### config.mk
export PLATFORM = asap7
export DESIGN_NAME = mmio_uart_tx_flat
export DESIGN_NICKNAME = d
export VERILOG_FILES = /design/src/rtl/mips_io_pkg.sv /design/src/rtl/mmio_uart_tx_if.sv /design/src/rtl/sync_fifo.sv /design/src/rtl/mmio_uart_tx.sv /design/src/flat_wrapper.sv
export SDC_FILE = /design/constraint.sdc
export NUM_CORES = 1
export LEC_CHECK = 0
export BUFFER_PORTS_ARGS = -buffer_cell BUFx2_ASAP7_75t_R
export CAP_MARGIN = 5
export CELL_PAD_IN_SITES_DETAIL_PLACEMENT = 1
export CELL_PAD_IN_SITES_GLOBAL_PLACEMENT = 1
export CORE_MARGIN = 1
export CORE_UTILIZATION = 35
export CORNER = TC
export DETAILED_ROUTE_END_ITERATION = 10
export GPL_TIMING_DRIVEN = 0
export PLACE_DENSITY_LB_ADDON = 0.1
export SYNTH_ARGS = -nofsm -noshare
export SYNTH_HDL_FRONTEND = slang
export SYNTH_SLANG_ARGS = --single-unit
export TNS_END_PERCENT = 10
### constraint.sdc
# times in ps, capacitances in fF
create_clock -name Clk -period 394 [get_ports Clk]
set_input_delay 59.1 -clock Clk [delete_from_list [all_inputs] [get_ports Clk]]
set_output_delay 59.1 -clock Clk [all_outputs]
set_load 2 [all_outputs]
### src/rtl/mips_io_pkg.sv
`timescale 1ns/1ps
`default_nettype none
// ============================================================================
//  Module      : mips_io_pkg
//  Description : Shared constants for the memory-mapped UART transmitter:
//                register offsets, FSM state encoding, STATUS bit indices
//                and the BAUDDIV clamp helper.
//  Revision    : 1.0 - initial release
// ============================================================================
package mips_io_pkg;

    // Register offsets decoded from Ad[3:2]
    localparam logic [1:0] UART_TXDATA  = 2'd0;
    localparam logic [1:0] UART_STATUS  = 2'd1;
    localparam logic [1:0] UART_BAUDDIV = 2'd2;

    // Transmit FSM state encoding
    typedef enum logic [1:0] {
        ST_IDLE  = 2'd0,
        ST_START = 2'd1,
        ST_DATA  = 2'd2,
        ST_STOP  = 2'd3
    } uart_state_e;

    // STATUS bit positions; bit 4 is reserved and reads 0
    localparam int STAT_FULL   = 0;
    localparam int STAT_EMPTY  = 1;
    localparam int STAT_BUSY   = 2;
    localparam int STAT_OVF    = 3;
    localparam int STAT_IRQ_EN = 5;

    // A divider below 2 cannot produce a sensible bit period
    function automatic logic [15:0] clamp_baud(input logic [15:0] v);
        return (v < 16'd2) ? 16'd2 : v;
    endfunction

endpackage
`default_nettype wire

### src/rtl/mmio_uart_tx_if.sv
`timescale 1ns/1ps
`default_nettype none
// ============================================================================
//  Module      : mmio_uart_tx_if
//  Description : CPU data-bus side of the UART transmitter (address, store
//                data, store type, select and read data).
//  Revision    : 1.0 - initial release
// ============================================================================
interface mmio_uart_tx_if;
    logic        Sel;
    logic [31:0] Ad;
    logic [31:0] WrData;
    logic [2:0]  MemWr;
    logic [31:0] DM;

    modport master (output Sel, Ad, WrData, MemWr, input  DM);
    modport slave  (input  Sel, Ad, WrData, MemWr, output DM);
endinterface
`default_nettype wire

### src/rtl/sync_fifo.sv
`timescale 1ns/1ps
`default_nettype none
// ============================================================================
//  Module      : sync_fifo
//  Description : Single-clock FIFO with count-derived full/empty. A push
//                while full is accepted only if a pop happens in the same
//                cycle. Pops on an empty FIFO are ignored.
//  Revision    : 1.0 - initial release
// ============================================================================
module sync_fifo #(
    parameter int WIDTH = 8,
    parameter int DEPTH = 8
) (
    input  wire logic                     Clk,
    input  wire logic                     Reset,
    input  wire logic                     push_i,
    input  wire logic [WIDTH-1:0]         wdata_i,
    input  wire logic                     pop_i,
    output logic      [WIDTH-1:0]         rdata_o,
    output logic                          full_o,
    output logic                          empty_o,
    output logic      [$clog2(DEPTH):0]   count_o
);
    localparam int AW = $clog2(DEPTH);
    localparam logic [AW:0] FULL_CNT = (AW+1)'(DEPTH);

    logic [WIDTH-1:0] mem_q [DEPTH];
    logic [AW-1:0]    wptr_q;
    logic [AW-1:0]    rptr_q;
    logic [AW:0]      count_q;
    logic             do_push;
    logic             do_pop;

    assign empty_o = (count_q == '0);
    assign full_o  = (count_q == FULL_CNT);
    assign count_o = count_q;
    assign rdata_o = mem_q[rptr_q];
    assign do_pop  = pop_i & ~empty_o;
    assign do_push = push_i & (~full_o | do_pop);

    // Pointer and occupancy tracking; pointers wrap naturally (power-of-two depth)
    always_ff @(posedge Clk or posedge Reset) begin
        if (Reset) begin
            wptr_q  <= '0;
            rptr_q  <= '0;
            count_q <= '0;
        end else begin
            if (do_push) wptr_q <= wptr_q + 1'b1;
            if (do_pop)  rptr_q <= rptr_q + 1'b1;
            case ({do_push, do_pop})
                2'b10:   count_q <= count_q + 1'b1;
                2'b01:   count_q <= count_q - 1'b1;
                default: count_q <= count_q;
            endcase
        end
    end

    // Storage array; contents are don't-care until written
    always_ff @(posedge Clk) begin
        if (do_push) mem_q[wptr_q] <= wdata_i;
    end

endmodule
`default_nettype wire

### src/rtl/mmio_uart_tx.sv
`timescale 1ns/1ps
`default_nettype none
// ============================================================================
//  Module      : mmio_uart_tx
//  Description : Memory-mapped 8N1 UART transmitter. Stores to TXDATA are
//                queued in a FIFO and serialised on Tx; STATUS and BAUDDIV
//                are readable combinationally on DM.
//                Optional feature macro: MMIO_UART_TX_IRQ_EN (irq_en bit and
//                registered Irq output).
//  Revision    : 1.0 - initial release
// ============================================================================
module mmio_uart_tx
    import mips_io_pkg::*;
#(
    parameter int          DEPTH      = 8,
    parameter logic [15:0] BAUD_RESET = 16'd434
) (
    input  wire logic      Clk,
    input  wire logic      Reset,
    mmio_uart_tx_if.slave  bus,
    output logic           Tx,
    output logic           Irq
);
    logic [1:0]           addr;
    logic                 wr;
    logic                 push;
    logic                 pop;
    logic [7:0]           fifo_rdata;
    logic                 fifo_full;
    logic                 fifo_empty;
    logic [$clog2(DEPTH):0] fifo_count;
    logic                 busy;
    logic                 bit_end;
    logic                 irq_en;
    logic [31:0]          status_word;

    uart_state_e state_q, state_d;
    logic [15:0] cnt_q,    cnt_d;
    logic [2:0]  bitcnt_q, bitcnt_d;
    logic [7:0]  shreg_q,  shreg_d;
    logic [15:0] bdiv_q,   bdiv_d;
    logic        tx_q,     tx_d;
    logic [15:0] baud_q;
    logic        ovf_q;

    assign addr    = bus.Ad[3:2];
    assign wr      = bus.Sel & (bus.MemWr != 3'b000);
    assign push    = wr & (addr == UART_TXDATA);
    assign busy    = (state_q != ST_IDLE);
    assign bit_end = (cnt_q == bdiv_q - 16'd1);
    assign Tx      = tx_q;

    // Address bits outside the decoded window and the upper store data are not used
    logic unused_bits;
    assign unused_bits = ^{bus.Ad[31:4], bus.Ad[1:0], bus.WrData[31:16], fifo_count};

    sync_fifo #(.WIDTH(8), .DEPTH(DEPTH)) u_fifo (
        .Clk     (Clk),
        .Reset   (Reset),
        .push_i  (push),
        .wdata_i (bus.WrData[7:0]),
        .pop_i   (pop),
        .rdata_o (fifo_rdata),
        .full_o  (fifo_full),
        .empty_o (fifo_empty),
        .count_o (fifo_count)
    );

    // Control registers: BAUDDIV and the sticky overflow flag
    always_ff @(posedge Clk or posedge Reset) begin
        if (Reset) begin
            baud_q <= BAUD_RESET;
            ovf_q  <= 1'b0;
        end else begin
            if (wr && addr == UART_BAUDDIV) baud_q <= clamp_baud(bus.WrData[15:0]);
            if (wr && addr == UART_STATUS)
                ovf_q <= 1'b0;
            else if (push && fifo_full && !pop)
                ovf_q <= 1'b1;
        end
    end

`ifdef MMIO_UART_TX_IRQ_EN
    logic irq_en_q;
    logic irq_q;
    assign irq_en = irq_en_q;
    assign Irq    = irq_q;

    // Interrupt enable and level interrupt: raised once the line is idle and drained
    always_ff @(posedge Clk or posedge Reset) begin
        if (Reset) begin
            irq_en_q <= 1'b0;
            irq_q    <= 1'b0;
        end else begin
            if (wr && addr == UART_STATUS) irq_en_q <= bus.WrData[5];
            irq_q <= irq_en_q & fifo_empty & ~busy;
        end
    end
`else
    assign irq_en = 1'b0;
    assign Irq    = 1'b0;
`endif

    // Transmit datapath and FSM state register; Tx idles high
    always_ff @(posedge Clk or posedge Reset) begin
        if (Reset) begin
            state_q  <= ST_IDLE;
            cnt_q    <= '0;
            bitcnt_q <= '0;
            shreg_q  <= '0;
            bdiv_q   <= BAUD_RESET;
            tx_q     <= 1'b1;
        end else begin
            state_q  <= state_d;
            cnt_q    <= cnt_d;
            bitcnt_q <= bitcnt_d;
            shreg_q  <= shreg_d;
            bdiv_q   <= bdiv_d;
            tx_q     <= tx_d;
        end
    end

    // Next-state logic: each level is held for bdiv clocks; frames run back-to-back
    always_comb begin
        state_d  = state_q;
        cnt_d    = cnt_q;
        bitcnt_d = bitcnt_q;
        shreg_d  = shreg_q;
        bdiv_d   = bdiv_q;
        tx_d     = tx_q;
        pop      = 1'b0;
        case (state_q)
            ST_IDLE: begin
                if (!fifo_empty) begin
                    pop     = 1'b1;
                    shreg_d = fifo_rdata;
                    bdiv_d  = baud_q;
                    tx_d    = 1'b0;
                    cnt_d   = '0;
                    state_d = ST_START;
                end
            end
            ST_START: begin
                if (bit_end) begin
                    cnt_d    = '0;
                    tx_d     = shreg_q[0];
                    bitcnt_d = '0;
                    state_d  = ST_DATA;
                end else begin
                    cnt_d = cnt_q + 16'd1;
                end
            end
            ST_DATA: begin
                if (bit_end) begin
                    cnt_d = '0;
                    if (bitcnt_q == 3'd7) begin
                        tx_d    = 1'b1;
                        state_d = ST_STOP;
                    end else begin
                        shreg_d  = {1'b0, shreg_q[7:1]};
                        tx_d     = shreg_q[1];
                        bitcnt_d = bitcnt_q + 3'd1;
                    end
                end else begin
                    cnt_d = cnt_q + 16'd1;
                end
            end
            ST_STOP: begin
                if (bit_end) begin
                    cnt_d = '0;
                    if (!fifo_empty) begin
                        pop     = 1'b1;
                        shreg_d = fifo_rdata;
                        bdiv_d  = baud_q;
                        tx_d    = 1'b0;
                        state_d = ST_START;
                    end else begin
                        state_d = ST_IDLE;
                    end
                end else begin
                    cnt_d = cnt_q + 16'd1;
                end
            end
            default: begin
                state_d = ST_IDLE;
                tx_d    = 1'b1;
            end
        endcase
    end

    // Read mux: combinational from Ad[3:2], zero when not selected
    always_comb begin
        status_word              = '0;
        status_word[STAT_FULL]   = fifo_full;
        status_word[STAT_EMPTY]  = fifo_empty;
        status_word[STAT_BUSY]   = busy;
        status_word[STAT_OVF]    = ovf_q;
        status_word[STAT_IRQ_EN] = irq_en;
        bus.DM = '0;
        if (bus.Sel) begin
            case (addr)
                UART_STATUS:  bus.DM = status_word;
                UART_BAUDDIV: bus.DM = {16'b0, baud_q};
                default:      bus.DM = '0;
            endcase
        end
    end

endmodule
`default_nettype wire

### src/flat_wrapper.sv
// flat-port wrapper written by rule: the top's interface ports become plain ports
module mmio_uart_tx_flat import mips_io_pkg::*;
#(
    parameter int          DEPTH      = 8,
    parameter logic [15:0] BAUD_RESET = 16'd434
)
  (Clk, Reset, Tx, Irq, bus_Sel, bus_Ad, bus_WrData, bus_MemWr, bus_DM);
  mmio_uart_tx_if bus_i ();
  input  wire logic Clk;
  input  wire logic Reset;
  output logic Tx;
  output logic Irq;
  input wire logic [$bits(bus_i.Sel)-1:0] bus_Sel;
  input wire logic [$bits(bus_i.Ad)-1:0] bus_Ad;
  input wire logic [$bits(bus_i.WrData)-1:0] bus_WrData;
  input wire logic [$bits(bus_i.MemWr)-1:0] bus_MemWr;
  output wire logic [$bits(bus_i.DM)-1:0] bus_DM;
  assign bus_i.Sel = bus_Sel;
  assign bus_i.Ad = bus_Ad;
  assign bus_i.WrData = bus_WrData;
  assign bus_i.MemWr = bus_MemWr;
  assign bus_DM = bus_i.DM;
  mmio_uart_tx #(.DEPTH(DEPTH), .BAUD_RESET(BAUD_RESET)) u_core (.Clk(Clk), .Reset(Reset), .bus(bus_i), .Tx(Tx), .Irq(Irq));
endmodule
### asap7_excerpts/config.mk
# Some lines of asap7/config.mk
# The design's config.mk overrides what is set with ?=.
export DONT_USE_CELLS          = *x1p*_ASAP7* *xp*_ASAP7*
export DONT_USE_CELLS          += SDF* ICG*
export MIN_ROUTING_LAYER       ?= M2
export MIN_CLK_ROUTING_LAYER   ?= M4
export MAX_ROUTING_LAYER       ?= M7
### asap7_excerpts/tech.lef
# Some lines of asap7/lef/asap7_tech_1x_201209.lef
LAYER M1
  TYPE ROUTING ;
  DIRECTION VERTICAL ;
  PITCH 0.036 ;
  WIDTH 0.018 ;
END M1
LAYER M2
  TYPE ROUTING ;
  DIRECTION HORIZONTAL ;
  WIDTH 0.018 ;
  PITCH 0.045 0.036 ;
END M2
LAYER M3
  TYPE ROUTING ;
  DIRECTION VERTICAL ;
  PITCH 0.036 ;
  WIDTH 0.018 ;
END M3
LAYER M4
  TYPE ROUTING ;
  DIRECTION HORIZONTAL ;
  PITCH 0.048 ;
  WIDTH 0.024 ;
END M4
LAYER M5
  TYPE ROUTING ;
  DIRECTION VERTICAL ;
  PITCH 0.048 ;
  WIDTH 0.024 ;
END M5
LAYER M6
  TYPE ROUTING ;
  DIRECTION HORIZONTAL ;
  PITCH 0.064 ;
  WIDTH 0.032 ;
END M6
LAYER M7
  TYPE ROUTING ;
  DIRECTION VERTICAL ;
  PITCH 0.064 ;
  WIDTH 0.032 ;
  TYPE ROUTING ;
  DIRECTION VERTICAL ;
END M7
# Some lines of asap7/lef/asap7sc7p5t_28_R_1x_220121a.lef
SITE asap7sc7p5t
  CLASS CORE ;
  SIZE 0.054 BY 0.270 ;
END asap7sc7p5t
### asap7_excerpts/setRC.tcl
# Some lines of asap7/setRC.tcl
# kohm/um and fF/um, for estimates until the routed wires are extracted.
set_layer_rc -layer M2 -resistance 4.62311E-02 -capacitance 1.84542E-01
set_layer_rc -layer M3 -resistance 3.63251E-02 -capacitance 1.53955E-01
set_layer_rc -layer M4 -resistance 2.03083E-02 -capacitance 1.89434E-01
set_layer_rc -layer M5 -resistance 1.93005E-02 -capacitance 1.71593E-01
set_layer_rc -layer M6 -resistance 1.18619E-02 -capacitance 1.76146E-01
set_layer_rc -layer M7 -resistance 1.25311E-02 -capacitance 1.47030E-01
set_wire_rc -signal -resistance 3.23151E-02 -capacitance 1.73323E-01
set_wire_rc -clock -resistance 5.13971E-02 -capacitance 1.44549E-01
### asap7_excerpts/cells.lib
/* Parts of the Liberty data used for synthesis and timing (excerpt, values as in the source).
   Cells: for some kinds of gate, the type with the most instances after synthesis of the first run.
   Some cells of the worst setup path after layout of the first run are included. Some of that
   path's arcs have their delay table, in full. Of an arc's conditions, only those that set its
   delay on the path are kept. Further tables are examples, with their first few index points only.
   Units and nominal conditions, the same in each file, are given once. Other cells, attributes and
   tables are omitted. */
/* asap7/lib/NLDM/asap7sc7p5t_AO_RVT_TT_nldm_211120.lib.gz */
library (asap7sc7p5t_AO_RVT_TT_nldm_211120) {
  delay_model : table_lookup;
  capacitive_load_unit (1,ff);
  leakage_power_unit : "1pW";
  time_unit : "1ps";
  voltage_unit : "1V";
  nom_temperature : 25;
  nom_voltage : 0.7;
  operating_conditions (PVT_0P7V_25C) {
    process : 1;
    temperature : 25;
    voltage : 0.7;
  }
  lu_table_template (delay_template_7x7_x1) {
    variable_1 : input_net_transition;
    variable_2 : total_output_net_capacitance;
  }
  cell (AO32x1_ASAP7_75t_R) {
    area : 0.11664;
    pin (Y) {
      direction : output;
      function : "(A1 * A2 * A3) + (B1 * B2)";
      max_capacitance : 46.08;
      timing () {
        related_pin : "B2";
        timing_sense : positive_unate;
        timing_type : combinational;
        when : "(A1 * A2 * !A3 * B1)";
        cell_fall (delay_template_7x7_x1) {
          index_1 ("5, 10, 20, 40, 80, 160, 320");
          index_2 ("0.72, 1.44, 2.88, 5.76, 11.52, 23.04, 46.08");
          values ( \
            "28.6414, 32.1138, 37.8189, 47.9293, 66.9643, 104.47, 179.219", \
            "30.1156, 33.5554, 39.3002, 49.4119, 68.4607, 105.965, 180.709", \
            "33.2229, 36.674, 42.4203, 52.5362, 71.5916, 109.096, 183.842", \
            "39.9461, 43.3726, 49.0534, 59.1734, 78.2181, 115.872, 190.66", \
            "50.4957, 54.0789, 59.9795, 70.2046, 89.2838, 126.811, 201.546", \
            "65.193, 69.0687, 75.1756, 85.5626, 104.737, 142.461, 217.266", \
            "85.2329, 89.6443, 96.2307, 106.996, 126.301, 163.885, 239.143" \
          );
        }
      }
    }
    pin (A1) {
      direction : input;
      capacitance : 0.502399;
    }
    pin (A2) {
      direction : input;
      capacitance : 0.416872;
    }
    pin (A3) {
      direction : input;
      capacitance : 0.465327;
    }
    pin (B1) {
      direction : input;
      capacitance : 0.443051;
    }
    pin (B2) {
      direction : input;
      capacitance : 0.401133;
    }
  }
}
/* asap7/lib/NLDM/asap7sc7p5t_INVBUF_RVT_TT_nldm_220122.lib.gz */
library (asap7sc7p5t_INVBUF_RVT_TT_nldm_211120) {
  lu_table_template (delay_template_7x7_x1) {
    variable_1 : input_net_transition;
    variable_2 : total_output_net_capacitance;
  }
  cell (BUFx6f_ASAP7_75t_R) {
    area : 0.1458;
    pin (Y) {
      direction : output;
      function : "A";
      max_capacitance : 184.32;
      timing () {
        related_pin : "A";
        timing_sense : positive_unate;
        timing_type : combinational;
        cell_fall (delay_template_7x7_x1) {
          index_1 ("5, 10, 20, 40, 80, 160, 320");
          index_2 ("2.88, 5.76, 11.52, 23.04, 46.08, 92.16, 184.32");
          values ( \
            "15.8558, 18.1043, 21.8641, 28.5753, 41.4033, 66.7055, 117.228", \
            "17.6858, 19.9362, 23.7036, 30.4251, 43.2495, 68.5685, 119.083", \
            "21.2604, 23.4789, 27.2467, 33.9522, 46.7578, 72.028, 122.543", \
            "27.2737, 29.6023, 33.501, 40.2615, 53.0502, 78.4474, 128.971", \
            "35.5785, 38.1133, 42.1747, 49.1103, 61.9839, 87.2891, 137.748", \
            "46.8189, 49.6562, 54.0969, 61.3466, 74.2953, 99.6163, 150.213", \
            "62.2754, 65.5446, 70.569, 78.3292, 91.6669, 116.761, 167" \
          );
        }
      }
    }
    pin (A) {
      direction : input;
      capacitance : 1.20287;
    }
  }
  cell (INVx1_ASAP7_75t_R) {
    area : 0.04374;
    leakage_power () {
      value : 51.1588;
    }
    pin (Y) {
      direction : output;
      function : "!A";
      max_capacitance : 46.08;
    }
    pin (A) {
      direction : input;
      capacitance : 0.619928;
    }
  }
}
/* asap7/lib/NLDM/asap7sc7p5t_SEQ_RVT_TT_nldm_220123.lib */
library (asap7sc7p5t_SEQ_RVT_TT_nldm_220123) {
  power_lut_template (passive_power_template_7x1) {
    variable_1 : input_transition_time;
  }
  cell (DFFASRHQNx1_ASAP7_75t_R) {
    area : 0.37908;
    leakage_power () {
      value : 288.555;
    }
    pin (QN) {
      direction : output;
      function : "IQN";
      max_capacitance : 46.08;
    }
    pin (CLK) {
      direction : input;
      capacitance : 0.462899;
      internal_power () {
        when : "(!D * !RESETN * !SETN * !QN)";
        rise_power (passive_power_template_7x1) {
          index_1 ("5, 10, 20");
          values ( \
            "0.267014, 0.264108, 0.259228" \
          );
        }
      }
    }
    pin (D) {
      direction : input;
      capacitance : 0.561679;
    }
    pin (RESETN) {
      direction : input;
      capacitance : 0.73979;
    }
    pin (SETN) {
      direction : input;
      capacitance : 1.07945;
    }
    ff (IQN,IQNN) {
      clear : "!SETN";
      clocked_on : "CLK";
      next_state : "!D";
      preset : "!RESETN";
    }
  }
}
/* asap7/lib/NLDM/asap7sc7p5t_SIMPLE_RVT_TT_nldm_211120.lib.gz */
library (asap7sc7p5t_SIMPLE_RVT_TT_nldm_211120) {
  lu_table_template (delay_template_7x7_x1) {
    variable_1 : input_net_transition;
    variable_2 : total_output_net_capacitance;
  }
  cell (AND3x1_ASAP7_75t_R) {
    area : 0.08748;
    leakage_power () {
      value : 100.76;
    }
    pin (Y) {
      direction : output;
      function : "(A * B * C)";
      max_capacitance : 46.08;
    }
    pin (A) {
      direction : input;
      capacitance : 0.589755;
    }
    pin (B) {
      direction : input;
      capacitance : 0.553015;
    }
    pin (C) {
      direction : input;
      capacitance : 0.55229;
    }
  }
  cell (AND4x2_ASAP7_75t_R) {
    area : 0.11664;
    pin (Y) {
      direction : output;
      function : "(A * B * C * D)";
      max_capacitance : 92.16;
      timing () {
        related_pin : "C";
        timing_sense : positive_unate;
        timing_type : combinational;
        cell_rise (delay_template_7x7_x1) {
          index_1 ("5, 10, 20, 40, 80, 160, 320");
          index_2 ("1.44, 2.88, 5.76, 11.52, 23.04, 46.08, 92.16");
          values ( \
            "35.3745, 40.118, 47.7964, 60.8338, 84.5461, 130.48, 221.766", \
            "36.4583, 41.1861, 48.8631, 61.8993, 85.6117, 131.555, 222.85", \
            "38.2882, 43.0265, 50.7215, 63.7453, 87.4678, 133.407, 224.706", \
            "41.8059, 46.535, 54.1687, 67.2168, 90.9541, 136.886, 228.188", \
            "47.6268, 52.4955, 60.3749, 73.5749, 97.4174, 143.381, 234.701", \
            "56.9291, 62.0109, 70.018, 83.418, 107.527, 153.92, 245.118", \
            "70.0443, 75.5164, 83.9591, 97.5264, 121.728, 168, 259.642" \
          );
        }
      }
    }
    pin (A) {
      direction : input;
      capacitance : 0.594102;
    }
    pin (B) {
      direction : input;
      capacitance : 0.551155;
    }
    pin (C) {
      direction : input;
      capacitance : 0.548683;
    }
    pin (D) {
      direction : input;
      capacitance : 0.565816;
    }
  }
}
# --- Word-level counts from Yosys, hierarchy flattened ---
# Memory sizes are Yosys's and may differ from the RTL's.
# Cells that the tools add are included.
totals:
  reg_bits: 73
  ram_bits: 64
  input_bits: 70
  word_cells: 103
  mem_count: 1
op_classes:
  add_sub_neg: 7
  order_cmp: 1
  eq_ne: 16
  n_mux: 39
  n_bitwise: 7
  n_reduce_logical: 21
mem_list:
  columns: ["name", "depth", "word_bits", "read_ports", "rd_ports_with_merged_regs", "wr", "line", "source"]
  rows:
  - ["u_core.u_fifo.mem_q", 8, 8, 1, 0, 1, "sync_fifo.sv:27", "logic [WIDTH-1:0] mem_q [DEPTH];"]
op_table:
  columns: ["operator", "count"]
  rows:
  - ["one-hot mux 16 bit (2 select lines)", 3]
  - ["two-way mux 16 bit", 5]
  - ["two-way mux 32 bit", 1]
  - ["two-way mux 8 bit", 4]
  - ["one-hot mux 8 bit (3 select lines)", 1]
  - ["adder 16 x 1 -> 16 bit (second input constant)", 1]
  - ["equality test 16 bit", 1]
  - ["< comparator 16 x 2 -> 1 bit (second input constant)", 1]
  - ["subtractor 16 x 1 -> 16 bit (second input constant)", 1]
  - ["two-way mux 1 bit", 12]
  - ["two-way mux 2 bit", 5]
  - ["nonzero test 2 bit", 5]
  - ["adder 3 x 1 -> 3 bit (second input constant)", 3]
  - ["two-way mux 3 bit", 3]
  - ["equality test 2 bit (second input constant)", 4]
  - ["inequality test 2 x 1 -> 1 bit (second input constant)", 4]
  - ["one-hot mux 2 bit (4 select lines)", 1]
  - ["one-hot mux 4 bit (2 select lines)", 1]
  - ["AND reduction 4 bit", 2]
  - ["equality test 2 x 1 -> 1 bit (second input constant)", 3]
  - ["one-hot mux 3 bit (2 select lines)", 1]
  - ["nonzero test 3 bit", 2]
  - ["AND reduction 5 bit", 1]
  - ["adder 4 x 1 -> 4 bit (second input constant)", 1]
  - ["other kinds (16)", 25]

# --- Longest topological paths before layout ---
# Gate-level depths: netlist of the first run.
depth:
  depth_word: 9
  mapped_depth: 14

# --- Hierarchy ---
# A second synthesis of the first run with hierarchy kept.
hier_totals:
  hier_cells: 871
  area_unflattened_um2: 116.028
modules_own_cells:
  columns: ["module", "instances", "cells_per_inst", "area_each_um2"]
  rows:
  - ["mmio_uart_tx", 1, 421, 60.390]
  - ["sync_fifo", 1, 450, 55.637]

# --- Worst setup path before layout of the first run ---
# No wires, ideal clock.
synth_path:
  path_kind: "flip-flop to flip-flop"
  startpoint: "reg u_core.bdiv_q[2]"
  endpoint: "reg u_core.u_fifo.count_q[2], in the netlist u_core.u_fifo.count_o[2]"
  t_arrival_ps: 440.0
  path_slack_ps: -54.6
  path_stages_with_launch: 14
  synth_period_minus_slack_ps: 448.6
  path_cell_list: "DFFASRHQNx1 AND4x2 BUFx6f AND5x2 XOR2x1 AND4x1 AND5x2 OA21x2 BUFx2 FAx1 INVx1 AND3x1 AO22x1 XNOR2x2"
synth_via:
  elab_chain_len: 9
  elab_cells_between_ends: 11
  cone_classes: "add/sub: 1; eq/ne: 3; mux: 3; bitwise: 3; reduce/logical: 1"
synth_lines:
  columns: ["element", "line", "source"]
  rows:
  - ["start: declaration", "mmio_uart_tx.sv:41", "logic [15:0] bdiv_q, bdiv_d;"]
  - ["start signal: assignment", "mmio_uart_tx.sv:118", "bdiv_q <= bdiv_d;"]
  - ["subtractor 16 x 1 -> 16 bit *", "mmio_uart_tx.sv:50", "assign bit_end = (cnt_q == bdiv_q - 16'd1);"]
  - ["equality test 16 bit *", "mmio_uart_tx.sv:50", null]
  - ["two-way mux 1 bit *", "mmio_uart_tx.sv:169", "if (bit_end) begin"]
  - ["one-hot mux 1 bit (2 select lines) *", "mmio_uart_tx.sv:132", "case (state_q)"]
  - ["AND 1 bit *", "sync_fifo.sv:38", "assign do_pop = pop_i & ~empty_o;"]
  - ["OR 1 bit", "sync_fifo.sv:39", "assign do_push = push_i & (~full_o | do_pop);"]
  - ["AND 1 bit", "sync_fifo.sv:39", null]
  - ["equality test 2 x 1 -> 1 bit or equality test 2 bit (tied branches)", "sync_fifo.sv:50", "case ({do_push, do_pop})"]
  - ["one-hot mux 4 bit (2 select lines) or nonzero test 2 bit (tied branches)", null, null]
  - ["end signal: assignment", "sync_fifo.sv:51", "2'b10: count_q <= count_q + 1'b1;"]
  - ["end signal: assignment", "sync_fifo.sv:52", "2'b01: count_q <= count_q - 1'b1;"]
  - ["end signal: assignment", "sync_fifo.sv:53", "default: count_q <= count_q;"]
  - ["end: declaration", "sync_fifo.sv:30", "logic [AW:0] count_q;"]
# Every way passes the cells marked *; elsewhere a longest branch is shown, timed or not.
# A chain may end at the register's enable or synchronous reset.

# --- Final worst setup path of the first run ---
layout_path:
  startpoint: "reg u_core.bdiv_q[3]"
  endpoint: "reg u_core.shreg_q[7]"
layout_via:
  elab_chain_len: 4
  elab_cells_between_ends: 5
  cone_classes: "add/sub: 1; eq/ne: 3; reduce/logical: 1"
layout_lines:
  columns: ["element", "line", "source"]
  rows:
  - ["subtractor 16 x 1 -> 16 bit *", "mmio_uart_tx.sv:50", null]
  - ["equality test 16 bit *", "mmio_uart_tx.sv:50", null]
  - ["inequality test 2 x 1 -> 1 bit (no line)", null, null]
  - ["AND reduction 4 bit (no line) *", null, null]
  - ["end signal: assignment", "mmio_uart_tx.sv:117", "shreg_q <= shreg_d;"]
  - ["end: declaration", "mmio_uart_tx.sv:40", "logic [7:0] shreg_q, shreg_d;"]
# Marks and branches as above.

# --- The excerpt's cells in the synthesized netlist of the first run ---
synth_cells_by_type:
  columns: ["lib_cell", "count", "total_area_um2"]
  rows:
  - ["INVx1", 75, 3.280]
  - ["DFFASRHQNx1", 73, 27.673]
  - ["AND3x1", 67, 5.861]
  - ["AND4x2", 15, 1.750]
  - ["BUFx6f", 7, 1.021]
  - ["AO32x1", 3, 0.350]
  - ["types not in the excerpt (39)", 597, 75.000]
  - ["all cells", 837, 114.934]

# --- Slew, load and delay along the final worst setup path of the first run ---
# Extracted parasitics: loads include the wires, and delays are computed at the effective capacitance, not at the whole load.
layout_path_start:
  path_kind: "flip-flop to flip-flop"
  launch_clock_arrival_ps: 86.2
layout_path_arcs:
  columns: ["lib_cell", "arc", "edge_in_out", "input_wire_delay_ps", "in_slew_ps", "fanout", "load_cap_fF", "cell_delay_ps", "t_out_ps"]
  rows:
  - ["DFFASRHQNx1", "CLK -> QN", "rise -> rise", 0.0, 17.1, 4, 3.37, 71.4, 157.6]
  - ["AND4x2", "C -> Y", "rise -> rise", 0.4, 44.3, 2, 4.84, 52.1, 210.1]
  - ["AND5x2", "E -> Y", "rise -> rise", 0.8, 33.3, 2, 2.62, 47.5, 258.4]
  - ["XNOR2x2", "A -> Y", "rise -> fall", 0.2, 21.4, 1, 0.78, 37.2, 295.8]
  - ["OR4x1", "B -> Y", "fall -> fall", 0.1, 9.6, 2, 1.76, 40.7, 336.6]
  - ["OR4x1", "B -> Y", "fall -> fall", 0.3, 21.9, 1, 1.51, 42.3, 379.2]
  - ["BUFx6f", "A -> Y", "fall -> fall", 0.2, 19.9, 5, 3.58, 21.7, 401.0]
  - ["AO32x1", "B2 -> Y", "fall -> fall", 0.4, 9.1, 1, 1.27, 32.4, 433.9]
  - ["BUFx6f", "A -> Y", "fall -> fall", 0.1, 15.6, 5, 7.33, 22.5, 456.5]
  - ["BUFx12f", "A -> Y", "fall -> fall", 1.0, 14.1, 6, 8.00, 20.1, 477.6]
  - ["NAND2x2", "B -> Y", "fall -> rise", 1.3, 11.3, 1, 0.69, 9.1, 488.0]
  - ["OA21x2", "B -> Y", "rise -> rise", 0.1, 18.5, 1, 0.69, 23.0, 511.0]
layout_capture:
  t_arrival_ps: 511.1
  required_time_ps: 460.0
  path_slack_ps: -51.1

==> results.json, run 1 <==
{
  "outcome": "finished, violations left",
  "violations": "setup timing",
  "synth_top_cell_by_area": "DFFASRHQNx1",
  "grt_pass1_wl_mm": 4.237,
  "routed_wl_mm": 2.790,
  "yosysSeqAreaShare": 0.4031,
  "synthTopCellsByArea": "DFFASRHQNx1 (24%), DFFHQNx1 (16%), AOI21x1 (6.2%), AND3x1 (5.1%), NAND2x1 (4.9%)",
  "finalMaxSlewViolations": 0,
  "io_buffers": 39,
  "r2r-start": "u_core.bdiv_q[3]",
  "slowest_delay_ps": 71,
  "rsz0062_at_grt": "true",
  "grt_max_degree": 41,
  "syn_avg_cell_area_um2": 0.1373,
  "drive_gt1_frac": 0.3677,
  "synth-main-ff-cell": "DFFASRHQNx1",
  "hold_viol_final": 0,
  "ff_latch_area_um2": 46.34,
  "dp.cells": 1097,
  "cp-start-kind": "flip-flop",
  "p_leak_nw": 132.2,
  "htree_levels": 4,
  "startpoint": "u_core.bdiv_q[3]",
  "reg2reg_depth": 11,
  "clk-insertion-delay-late_ps": 87,
  "nFillCells": 2031,
  "route.detailed.drc": 0,
  "num_antenna_cells": 0,
  "ir_worst_vdd_mv": 3.269,
  "synth_area_um2": 114.9,
  "via_count": 8201,
  "cts_tree": "done",
  "max_freq_ghz": 2.247,
  "final_nets": 1105,
  "path_clk_slew_ps": 17,
  "cp.arrival_ps": 511,
  "setup_slack_ps": -51.08,
  "skew_ps": 6.059,
  "avgRoutedWirePerCell_um": 2.366,
  "die_h_um": 20.12,
  "slew_headroom": 0.6399,
  "crit_fanout": 6,
  "crit_end": "u_core.shreg_q[7]",
  "synth_top_area_frac": 0.2408,
  "place.gp.congestion": 0.5439,
  "fp.coreArea_um2": 322.4,
  "worst_pin_slew_ps": 115.2,
  "multi_input_area_um2": 60.84,
  "yosys-top-cells-count": "INVx1 (75), DFFASRHQNx1 (73), AND3x1 (67), DFFHQNx1 (64), NAND2x1 (64)",
  "fp.dieW_um": 20.12,
  "cts_buffer_depth": 2,
  "dieArea_um2": 404.9,
  "yosysWarningCount": 1,
  "overflow": 0,
  "criticalPathCategory": "reg -> reg",
  "cp-end-kind": "flip-flop",
  "synthCells": 837,
  "area_delta_synth_final_pct": 21.34,
  "r2r_slack_ps": -51,
  "firstDrtPassIters": 4,
  "post-route-util": 0.4326,
  "instances_no_fill": 1179,
  "clock-sinks": 137,
  "period_needed_ps": 445.1,
  "drt_iter0_drc": 140,
  "synth.most_common_cell": "INVx1",
  "ys_types": 45,
  "reg2reg_to": "u_core.shreg_q[7]",
  "hold_class": "in -> reg",
  "async_flop_share": 0.5328,
  "worstPathRequired_ps": 460,
  "vias_per_cell": 6.956,
  "track_usage": 0.08450,
  "fin_tns_setup_ps": -3764,
  "grt_pass1_vias": 7697,
  "synth-seq-cells": 137,
  "ant_nets": 0,
  "pin_count": 104,
  "cts_buffers": 17,
  "place_hpwl_mm": 2.056,
  "final-setup-viol-count": 111,
  "rows": 66,
  "power_density_nw_per_um2": 9856,
  "start_util": 0.3565,
  "clock-root-buffer": "BUFx4",
  "maxCapViolCount": 0,
  "critical_path.slowest_cell": "DFFASRHQNx1",
  "timing.final.crit_share": 1.130,
  "path_cells": "AND4x2 -> AND5x2 -> XNOR2x2 -> OR4x1 -> OR4x1 -> BUFx6f -> AO32x1 -> BUFx6f -> BUFx12f -> NAND2x2 -> OA21x2"
}
## worst max-delay path, delay by kind of cell (launching register included)
family / cells / cell delay [ps]
compound gates: 2 / 55
xor+xnor: 1 / 37
buf+inv: 3 / 64
flops: 1 / 71
simple gates: 5 / 192
## what timing repair did
| action | CTS | global route |
|---|---|---|
| hold endpoints to repair | 45 | 0 |
| pin swaps | 19 | 31 |
| gates cloned | 1 | 3 |
| gates resized for setup | 32 | 23 |
| setup endpoints to repair | 116 | 115 |
| hold buffers | 14 | 0 |
| setup buffers | 26 | 8 |
## layout by cell type, fill, tap and decap left out, drive strengths merged, types with 29 or more instances in the layout
| master | netlist | final |
|---|---|---|
| DFFASRHQN | 73 | 73 |
| AND3 | 67 | 67 |
| DFFHQN | 64 | 64 |
| AO21 | 56 | 56 |
| AND2 | 35 | 35 |
| AOI21 | 61 | 61 |
| BUF | 70 | 178 |
| INV | 75 | 86 |
| OR3 | 29 | 29 |
| OA21 | 37 | 37 |
| AND4 | 42 | 42 |
| NAND2 | 64 | 64 |
| TIEHI | 1 | 73 |
## worst min path at each step
| stage | startpoint | endpoint | slack (ps) | cells past startpoint |
|---|---|---|---|---|
| final | bus_WrData[5] | u_core.u_fifo.mem_q[6][5] | 8 | 2 |
| after global routing | bus_WrData[5] | u_core.u_fifo.mem_q[6][5] | 2 | 2 |
| after CTS | bus_WrData[5] | u_core.u_fifo.mem_q[6][5] | 3 | 2 |
| after detailed placement | u_core.u_fifo.mem_q[6][0] | u_core.u_fifo.mem_q[6][0] | 52 | 1 |
| after global placement | u_core.u_fifo.mem_q[5][5] | u_core.u_fifo.mem_q[5][5] | 52 | 1 |
| after floorplan | u_core.u_fifo.mem_q[6][0] | u_core.u_fifo.mem_q[6][0] | 50 | 1 |
## report_power, final
group	switching, W	leakage [nW]	internal [W]	total (W)
clock network	0.000195	7.03	0.000209	0.000404
registers	0.0000772	27.3	0.000538	0.000615
logic	0.000189	97.9	0.000167	0.000356
total	0.000461	132	0.000913	0.00137
## stage by stage
stage	total power [W]	hold slack, ps	cell area, µm²	setup WS (ps)
after global routing	0.001422	1.983	139.5	-62.74
after CTS	0.001374	2.527	137.1	-61.84
after floorplan	0.0008995	50.25	119.2	-42.45
after detailed placement	0.0009643	51.90	126.4	-77.41
final	0.001374	7.561	139.5	-51.08
after global placement	0.0009619	51.54	125.9	-90.26
## metal layers
layer | track usage | wire length, µm | up-vias
M7 | 0 | 0 | -
M5 | 0.01760 | 52 | 0
M1 | - | - | 3185
M4 | 0.01879 | 110 | 58
M2 | 0.2069 | 1251 | 4716
M6 | 0 | 0 | 0
M3 | 0.1679 | 1376 | 242
## cell type report
class / count / area share
multi-input combinational: 553 / 0.4363
sequential: 137 / 0.3323
timing repair buffer: 92 / 0.06262
buffer: 68 / 0.04914
tie: 90 / 0.02823
tap: 132 / 0.02760
clock buffer: 18 / 0.02561
inverter: 75 / 0.02373
clock inverter: 14 / 0.01453
## registers in the layout, indices dropped and copies added, names as in the netlist
register / cells
u_core.u_fifo.mem_q: 64
u_core.baud_q: 16
u_core.bdiv_q: 16
u_core.cnt_q: 16
u_core.shreg_q: 8
u_core.u_fifo.count_o: 4
u_core.bitcnt_q: 3
u_core.u_fifo.rptr_q: 3
u_core.u_fifo.wptr_q: 3
u_core.state_q: 2
u_core.Tx: 1
u_core.ovf_q: 1
## kinds of logic after synthesis
group           count (synthesis)  share of synthesized area
flops                         137                     0.4031
fa+ha+maj                       1                   0.001776
other cells                     2                  0.0007611
compound gates                217                     0.2108
buf+inv                       145                    0.08068
simple gates                  297                     0.2495
xor+xnor                       38                    0.05328
No activity file was read; power rests on OpenSTA's default activity.
==> run 2: changes to the inputs <==
Settings changed: SYNTH_HIERARCHICAL from default to 1, SYNTH_MINIMUM_KEEP_SIZE from default to 0.
==> run 2 against run 1 <==
Non-clock buffer count is 15 lower. Utilization is 1.3 points lower. Flip-flop and latch count stayed put. Clock skew decreased by 0.11 ps. Worst hold slack better by 7.1 ps. Critical path depth is 7 higher. The run still ends with setup timing unresolved. Largest cell class unchanged.
==> results.json, run 2 <==
{
  "synth_area_um2": 116.0,
  "largest_register_ffs": 64,
  "final_nets": 1128,
  "sw_frac_of_total": 0.3100,
  "wl_m2_mm": 1.227,
  "vias_per_cell": 6.978,
  "power_density_nw_per_um2": 11230,
  "violations": "setup timing",
  "grt_max_degree": 28,
  "cp.arrival_ps": 603,
  "ant_nets": 0,
  "routed_wl_mm": 2.790,
  "synthCells": 871,
  "ys_types": 52,
  "synth_top_cell_by_area": "DFFASRHQNx1",
  "synth_top_area_frac": 0.2385,
  "skew_ps": 5.949,
  "synthTopCellsByArea": "DFFASRHQNx1 (24%), DFFHQNx1 (16%), NAND2x1 (5.8%), OA21x2 (5.6%), AO21x1 (5.6%)",
  "yosysWarningCount": 34,
  "max_freq_ghz": 1.900,
  "startpoint": "u_core/bdiv_q[5]",
  "fp.coreArea_um2": 328.2,
  "worstPathRequired_ps": 471,
  "htree_levels": 4,
  "final-setup-viol-count": 93,
  "grt_pass1_vias": 7966,
  "nFillCells": 2031,
  "hold_viol_final": 0,
  "final_cell_mix": "BUFx2 (95), INVx1 (91), NAND2x1 (74), AO21x1 (74)",
  "drive_gt1_frac": 0.3430,
  "via_count": 8402,
  "slew_headroom": 0.6676,
  "criticalPathCategory": "reg -> reg",
  "drt_iter0_drc": 187,
  "m3WireLength_mm": 1.372,
  "hold_class": "in -> reg",
  "outcome": "finished, violations left",
  "io_buffers": 39,
  "num_antenna_cells": 0,
  "worstHoldStart": "bus_WrData[9]",
  "fp.dieW_um": 20.21,
  "crit_fanout": 4,
  "p_seq_frac": 0.403,
  "rows": 67,
  "r2r-start": "u_core/bdiv_q[5]",
  "p_leak_nw": 129.7,
  "die_h_um": 20.21,
  "dieArea_um2": 408.3,
  "timing.final.crit_share": 1.336,
  "synth-main-ff-cell": "DFFASRHQNx1",
  "overflow": 0,
  "syn_avg_cell_area_um2": 0.1332,
  "rsz0062_at_grt": "true",
  "instances_no_fill": 1204,
  "avgRoutedWirePerCell_um": 2.317,
  "place_hpwl_mm": 1.989,
  "route.detailed.drc": 0,
  "ir_worst_vdd_mv": 2.710,
  "start_util": 0.3535,
  "final_common_cell": "BUFx2",
  "synth.most_common_cell": "INVx1",
  "cts_tree": "done",
  "post-route-util": 0.4192,
  "clock-sinks": 137,
  "grt_pass1_wl_mm": 4.278,
  "setup_slack_ps": -132.3,
  "p_switching_w": 0.0004791,
  "clk-insertion-delay-late_ps": 86,
  "p_int_w": 0.001066,
  "path_clk_slew_ps": 17,
  "async_flop_share": 0.5328,
  "cp-end-kind": "flip-flop",
  "maxCapViolCount": 0,
  "dp.cells": 1133,
  "pin_count": 104,
  "area_delta_synth_final_pct": 18.60,
  "cts_buffer_depth": 2,
  "worst_pin_slew_ps": 106.4,
  "period_needed_ps": 526.3,
  "power_w": 0.001545,
  "yosys-top-cells-count": "INVx1 (93), NAND2x1 (77), AO21x1 (74), DFFASRHQNx1 (73), AND3x1 (71)",
  "synth-seq-cells": 137,
  "yosysSeqAreaShare": 0.3993,
  "place_ws_ps": -221.4,
  "finalMaxSlewViolations": 0,
  "combPwrFrac": 0.298,
  "top_register": "u_core/u_fifo/mem_q",
  "cts_buffers": 17,
  "pwr-share-clk": 0.298,
  "track_usage": 0.08417,
  "firstDrtPassIters": 3,
  "clock-root-buffer": "BUFx4",
  "cp-start-kind": "flip-flop",
  "place.gp.congestion": 0.5633,
  "r2r_slack_ps": -132,
  "m4WireLength_um": 135,
  "top_layer": "M5"
}
-- run 2: changes by cell type after synthesis, sizes merged, moves of 6 or more --
cell	change
OR3	+11
AND4	-17
AOI21	-43
INV	+19
NAND2	+16
AND2	-20
OA21	+27
XNOR2	-6
AO21	+24
NOR2	+16
OAI21	+8
AND3	+13
-- run 2: power groups by stage --
stage	sequential, W	combinational [W]	clock, W
after floorplan	0.000627	0.000383	0
after global placement	0.000637	0.000439	0
after detailed placement	0.000637	0.000443	0
after CTS	0.000625	0.000461	0.000468
after global routing	0.000630	0.000485	0.000481
final	0.000623	0.000461	0.000461
-- run 2: per-layer routing --
layer  vias up  global-route usage
M4          59             0.02093
M2        4830              0.2013
M7           -                   0
M5           0             0.01835
M6           0                   0
M1        3244                   -
M3         269              0.1690
-- run 2: area by class of cell --
cell class              instances  area, µm²  area share
plain buffers                  65      6.342     0.04609
clock buffers                  23      4.899     0.03560
clock inverters                 9      1.094    0.007947
inverters                      94      4.287     0.03115
multi-input cells             572      59.94      0.4356
flip-flops and latches        137      46.34      0.3367
well taps                     134      3.907     0.02840
tie cells                      90      3.937     0.02861
repair buffers                 80      6.867     0.04990
-- run 2: through the flow --
stage               setup TNS, ps  hold slack [ps]  cell area [µm²]
floorplan                   -6921            54.85            120.2
global placement           -11657            57.28            127.0
detailed placement         -11295            57.16            127.6
CTS                         -7759            1.692            137.2
global route                -9145            7.515            137.6
finish                      -7697            14.66            137.6
-- run 2: worst paths after layout --
check                      cells past startpoint                       end
min reg2reg                                    1                 u_core/Tx
max                                           18  u_core/u_fifo/count_o[1]
min in group asynchronous                      4         u_core/baud_q[15]
max in group asynchronous                      5                 u_core/Tx
max reg2reg                                   18  u_core/u_fifo/count_o[1]
min                                            3          u_core/baud_q[9]
-- run 2: cells by family after synthesis --
family,count (synthesis),synth area share
flops,137,0.3993
fa+ha+maj,2,0.002890
buf+inv,159,0.08658
xor+xnor,32,0.04448
compound gates,226,0.2027
other cells,3,0.001131
simple gates,312,0.2629
-- run 2: repair_timing --
| action | 4_1_cts | 5_1_grt |
|---|---|---|
| setup endpoints to repair | 104 | 105 |
| gates resized for setup | 12 | 3 |
| gates cloned | 1 | 1 |
| pin swaps | 9 | 4 |
| endpoints found under the hold margin | 29 | 2 |
| hold buffers | 9 | 1 |
| setup buffers | 25 | 2 |
-- run 2: critical path, cell delays in order (launching register included) --
cell	delay, ps
DFFASRHQNx1	59
BUFx6f	21
AND4x2	41
AND4x1	37
XNOR2x1	25
OA21x2	25
AND3x1	27
AND5x2	38
NOR2x2	19
BUFx12f	27
INVx8	7
INVx5	6
OR2x6	25
NOR2x2	13
FAx1	53
BUFx3	25
AND4x2	32
AO21x1	19
AOI221x1	14
==> run 3: changes to the inputs <==
Settings changed: TNS_END_PERCENT 10 to 5.
==> run 3 against run 2 <==
The run still ends with setup timing unresolved. Clock skew grew 3.1 ps. Clock power rose by 11%. Worst setup slack got worse by 8.2 ps. Clock-buffer cell count down 1. Critical path depth did not move. Fmax is 1.5% lower. Combinational power is 1% higher. Global-route usage increased by 0.093 points. Flip-flop and latch count is the same. Cell area is 2.2% higher. Final cell count grew 0.33%. Highest routed layer unchanged.
==> results.json, run 3 (same netlist as run 2, synthesis figures left out) <==
{
  "outcome": "finished, violations left",
  "violations": "setup timing",
  "criticalPathCategory": "reg -> reg",
  "clk-insertion-delay-late_ps": 90,
  "dieArea_um2": 408.3,
  "die_h_um": 20.21,
  "rows": 67,
  "crit_fanout": 5,
  "post-route-util": 0.4285,
  "drive_gt1_frac": 0.3473,
  "rsz0062_at_grt": "true",
  "cp-end-kind": "flip-flop",
  "p_leak_nw": 133.0,
  "grt_max_degree": 28,
  "io_buffers": 39,
  "drt_iter0_drc": 201,
  "reg2reg_to": "u_core/u_fifo/count_o[1]",
  "cts_buffer_depth": 2,
  "route.detailed.drc": 0,
  "slew_headroom": 0.6849,
  "ant_nets": 0,
  "clock-root-buffer": "BUFx4",
  "skew_ps": 9.001,
  "place_hpwl_mm": 2.007,
  "final_common_cell": "BUFx2",
  "cp-start-kind": "flip-flop",
  "hold_viol_final": 0,
  "r2r-start": "u_core/bdiv_q[5]",
  "firstDrtPassIters": 3,
  "pin_count": 104,
  "max_freq_ghz": 1.871,
  "setup_slack_ps": -140.5,
  "hold_class": "in -> async",
  "area_delta_synth_final_pct": 21.22,
  "overflow": 0,
  "ir_worst_vdd_mv": 3.407,
  "r2r_slack_ps": -141,
  "place_ws_ps": -222.9,
  "num_antenna_cells": 0,
  "place.gp.congestion": 0.5578,
  "timing.final.crit_share": 1.357,
  "final_cell_mix": "BUFx2 (94), INVx1 (91), AO21x1 (74)",
  "vias_per_cell": 6.950,
  "fp.coreArea_um2": 328.2,
  "via_count": 8396,
  "avgRoutedWirePerCell_um": 2.321,
  "path_clk_slew_ps": 20,
  "top_register": "u_core/u_fifo/mem_q",
  "final_nets": 1132,
  "reg2reg_depth": 18,
  "worstPathRequired_ps": 471,
  "cts_tree": "done",
  "period_needed_ps": 534.5,
  "final-setup-viol-count": 88,
  "cp.arrival_ps": 611,
  "maxCapViolCount": 0,
  "cts_buffers": 17,
  "grt_pass1_vias": 7905,
  "routed_wl_mm": 2.804,
  "worst_pin_slew_ps": 100.8,
  "fp.dieW_um": 20.21,
  "grt_pass1_wl_mm": 4.304,
  "power_density_nw_per_um2": 11390,
  "track_usage": 0.08510,
  "start_util": 0.3535,
  "largest_register_ffs": 64,
  "htree_levels": 4,
  "clock-sinks": 137,
  "finalMaxSlewViolations": 0
}
## run 3: changes by cell type in the layout (fill, tap and decap cells not counted), moves of 2 or more
| cell | delta |
|---|---|
| INVx3 | -2 |
| INVx6 | -3 |
| BUFx6f | +3 |
| BUFx24 | +2 |
| CKINVDCx6p67 | +3 |
| CKINVDCx5p33 | +3 |
## run 3: per-layer routing
metal,wire [µm],global-route usage,vias up
M1,-,-,3251
M2,1242,0.2049,4839
M3,1393,0.1699,246
M4,117,0.02045,60
M5,50,0.01915,0
M6,0,0,0
M7,0,0,-
## run 3: cell type report
class,instances,area (µm²)
Clock inverter,10,2.829
Fill cell,2064,187.6
Timing Repair Buffer,85,7.655
Sequential cell,137,46.34
Clock buffer,22,5.322
Tie cell,90,3.937
Multi-Input combinational cell,572,60.13
Tap cell,134,3.907
Inverter,94,4.287
Buffer,64,6.255
## run 3: how the worst max path moves through the flow
stage,depth (start not counted),endpoint,startpoint
2_1_floorplan,16,u_core/u_fifo/count_o[1],u_core/bdiv_q[3]
3_3_place_gp,16,u_core/u_fifo/count_o[1],u_core/bdiv_q[3]
3_5_place_dp,16,u_core/u_fifo/count_o[1],u_core/bdiv_q[3]
4_1_cts,18,u_core/u_fifo/count_o[1],u_core/bdiv_q[4]
5_1_grt,18,u_core/u_fifo/count_o[1],u_core/bdiv_q[5]
6_report,18,u_core/u_fifo/count_o[1],u_core/bdiv_q[5]
## run 3: what timing repair did
item / in CTS / in global routing
resized for setup: 18 / 6
setup buffers: 27 / 5
hold buffers: 10 / 0
setup endpoints to repair: 104 / 103
pin swaps: 11 / 14
endpoints found under the hold margin: 29 / 0
cloned: 2 / 0
## run 3: worst max-delay path, stage by stage, from the launching register on
cell         delay [ps]
DFFASRHQNx1          60
BUFx6f               20
AND4x2               40
AND4x1               39
XNOR2x1              26
OA21x2               25
AND3x1               27
AND5x2               38
NOR2x2               19
BUFx12f              27
INVx8                 7
INVx5                 5
OR2x6                25
NOR2x2               13
FAx1                 54
BUFx3                27
AND4x2               32
AO21x1               18
AOI221x1             15
## run 3: power breakdown
group | leakage, nW | switching (W) | total [W] | internal, W
clock | 9.71 | 0.000206 | 0.000514 | 0.000308
sequential | 27.6 | 0.0000673 | 0.000623 | 0.000556
combinational | 95.8 | 0.000228 | 0.000466 | 0.000238
total | 133 | 0.000501 | 0.00160 | 0.00110
## run 3: metrics by stage
| step | hold WS (ps) | instances | cell area (µm²) | power (W) | setup TNS, ps |
|---|---|---|---|---|---|
| floorplan | 54.85 | 958 | 120.1 | 0.001009 | -6918 |
| global placement | 56.99 | 1131 | 126.9 | 0.001075 | -11310 |
| detailed placement | 57.50 | 1133 | 127.5 | 0.001079 | -11238 |
| CTS | 4.433 | 1204 | 140.1 | 0.001610 | -7979 |
| global route | 4.486 | 1208 | 140.7 | 0.001653 | -9765 |
| finish | 8.831 | 1208 | 140.7 | 0.001602 | -8400 |
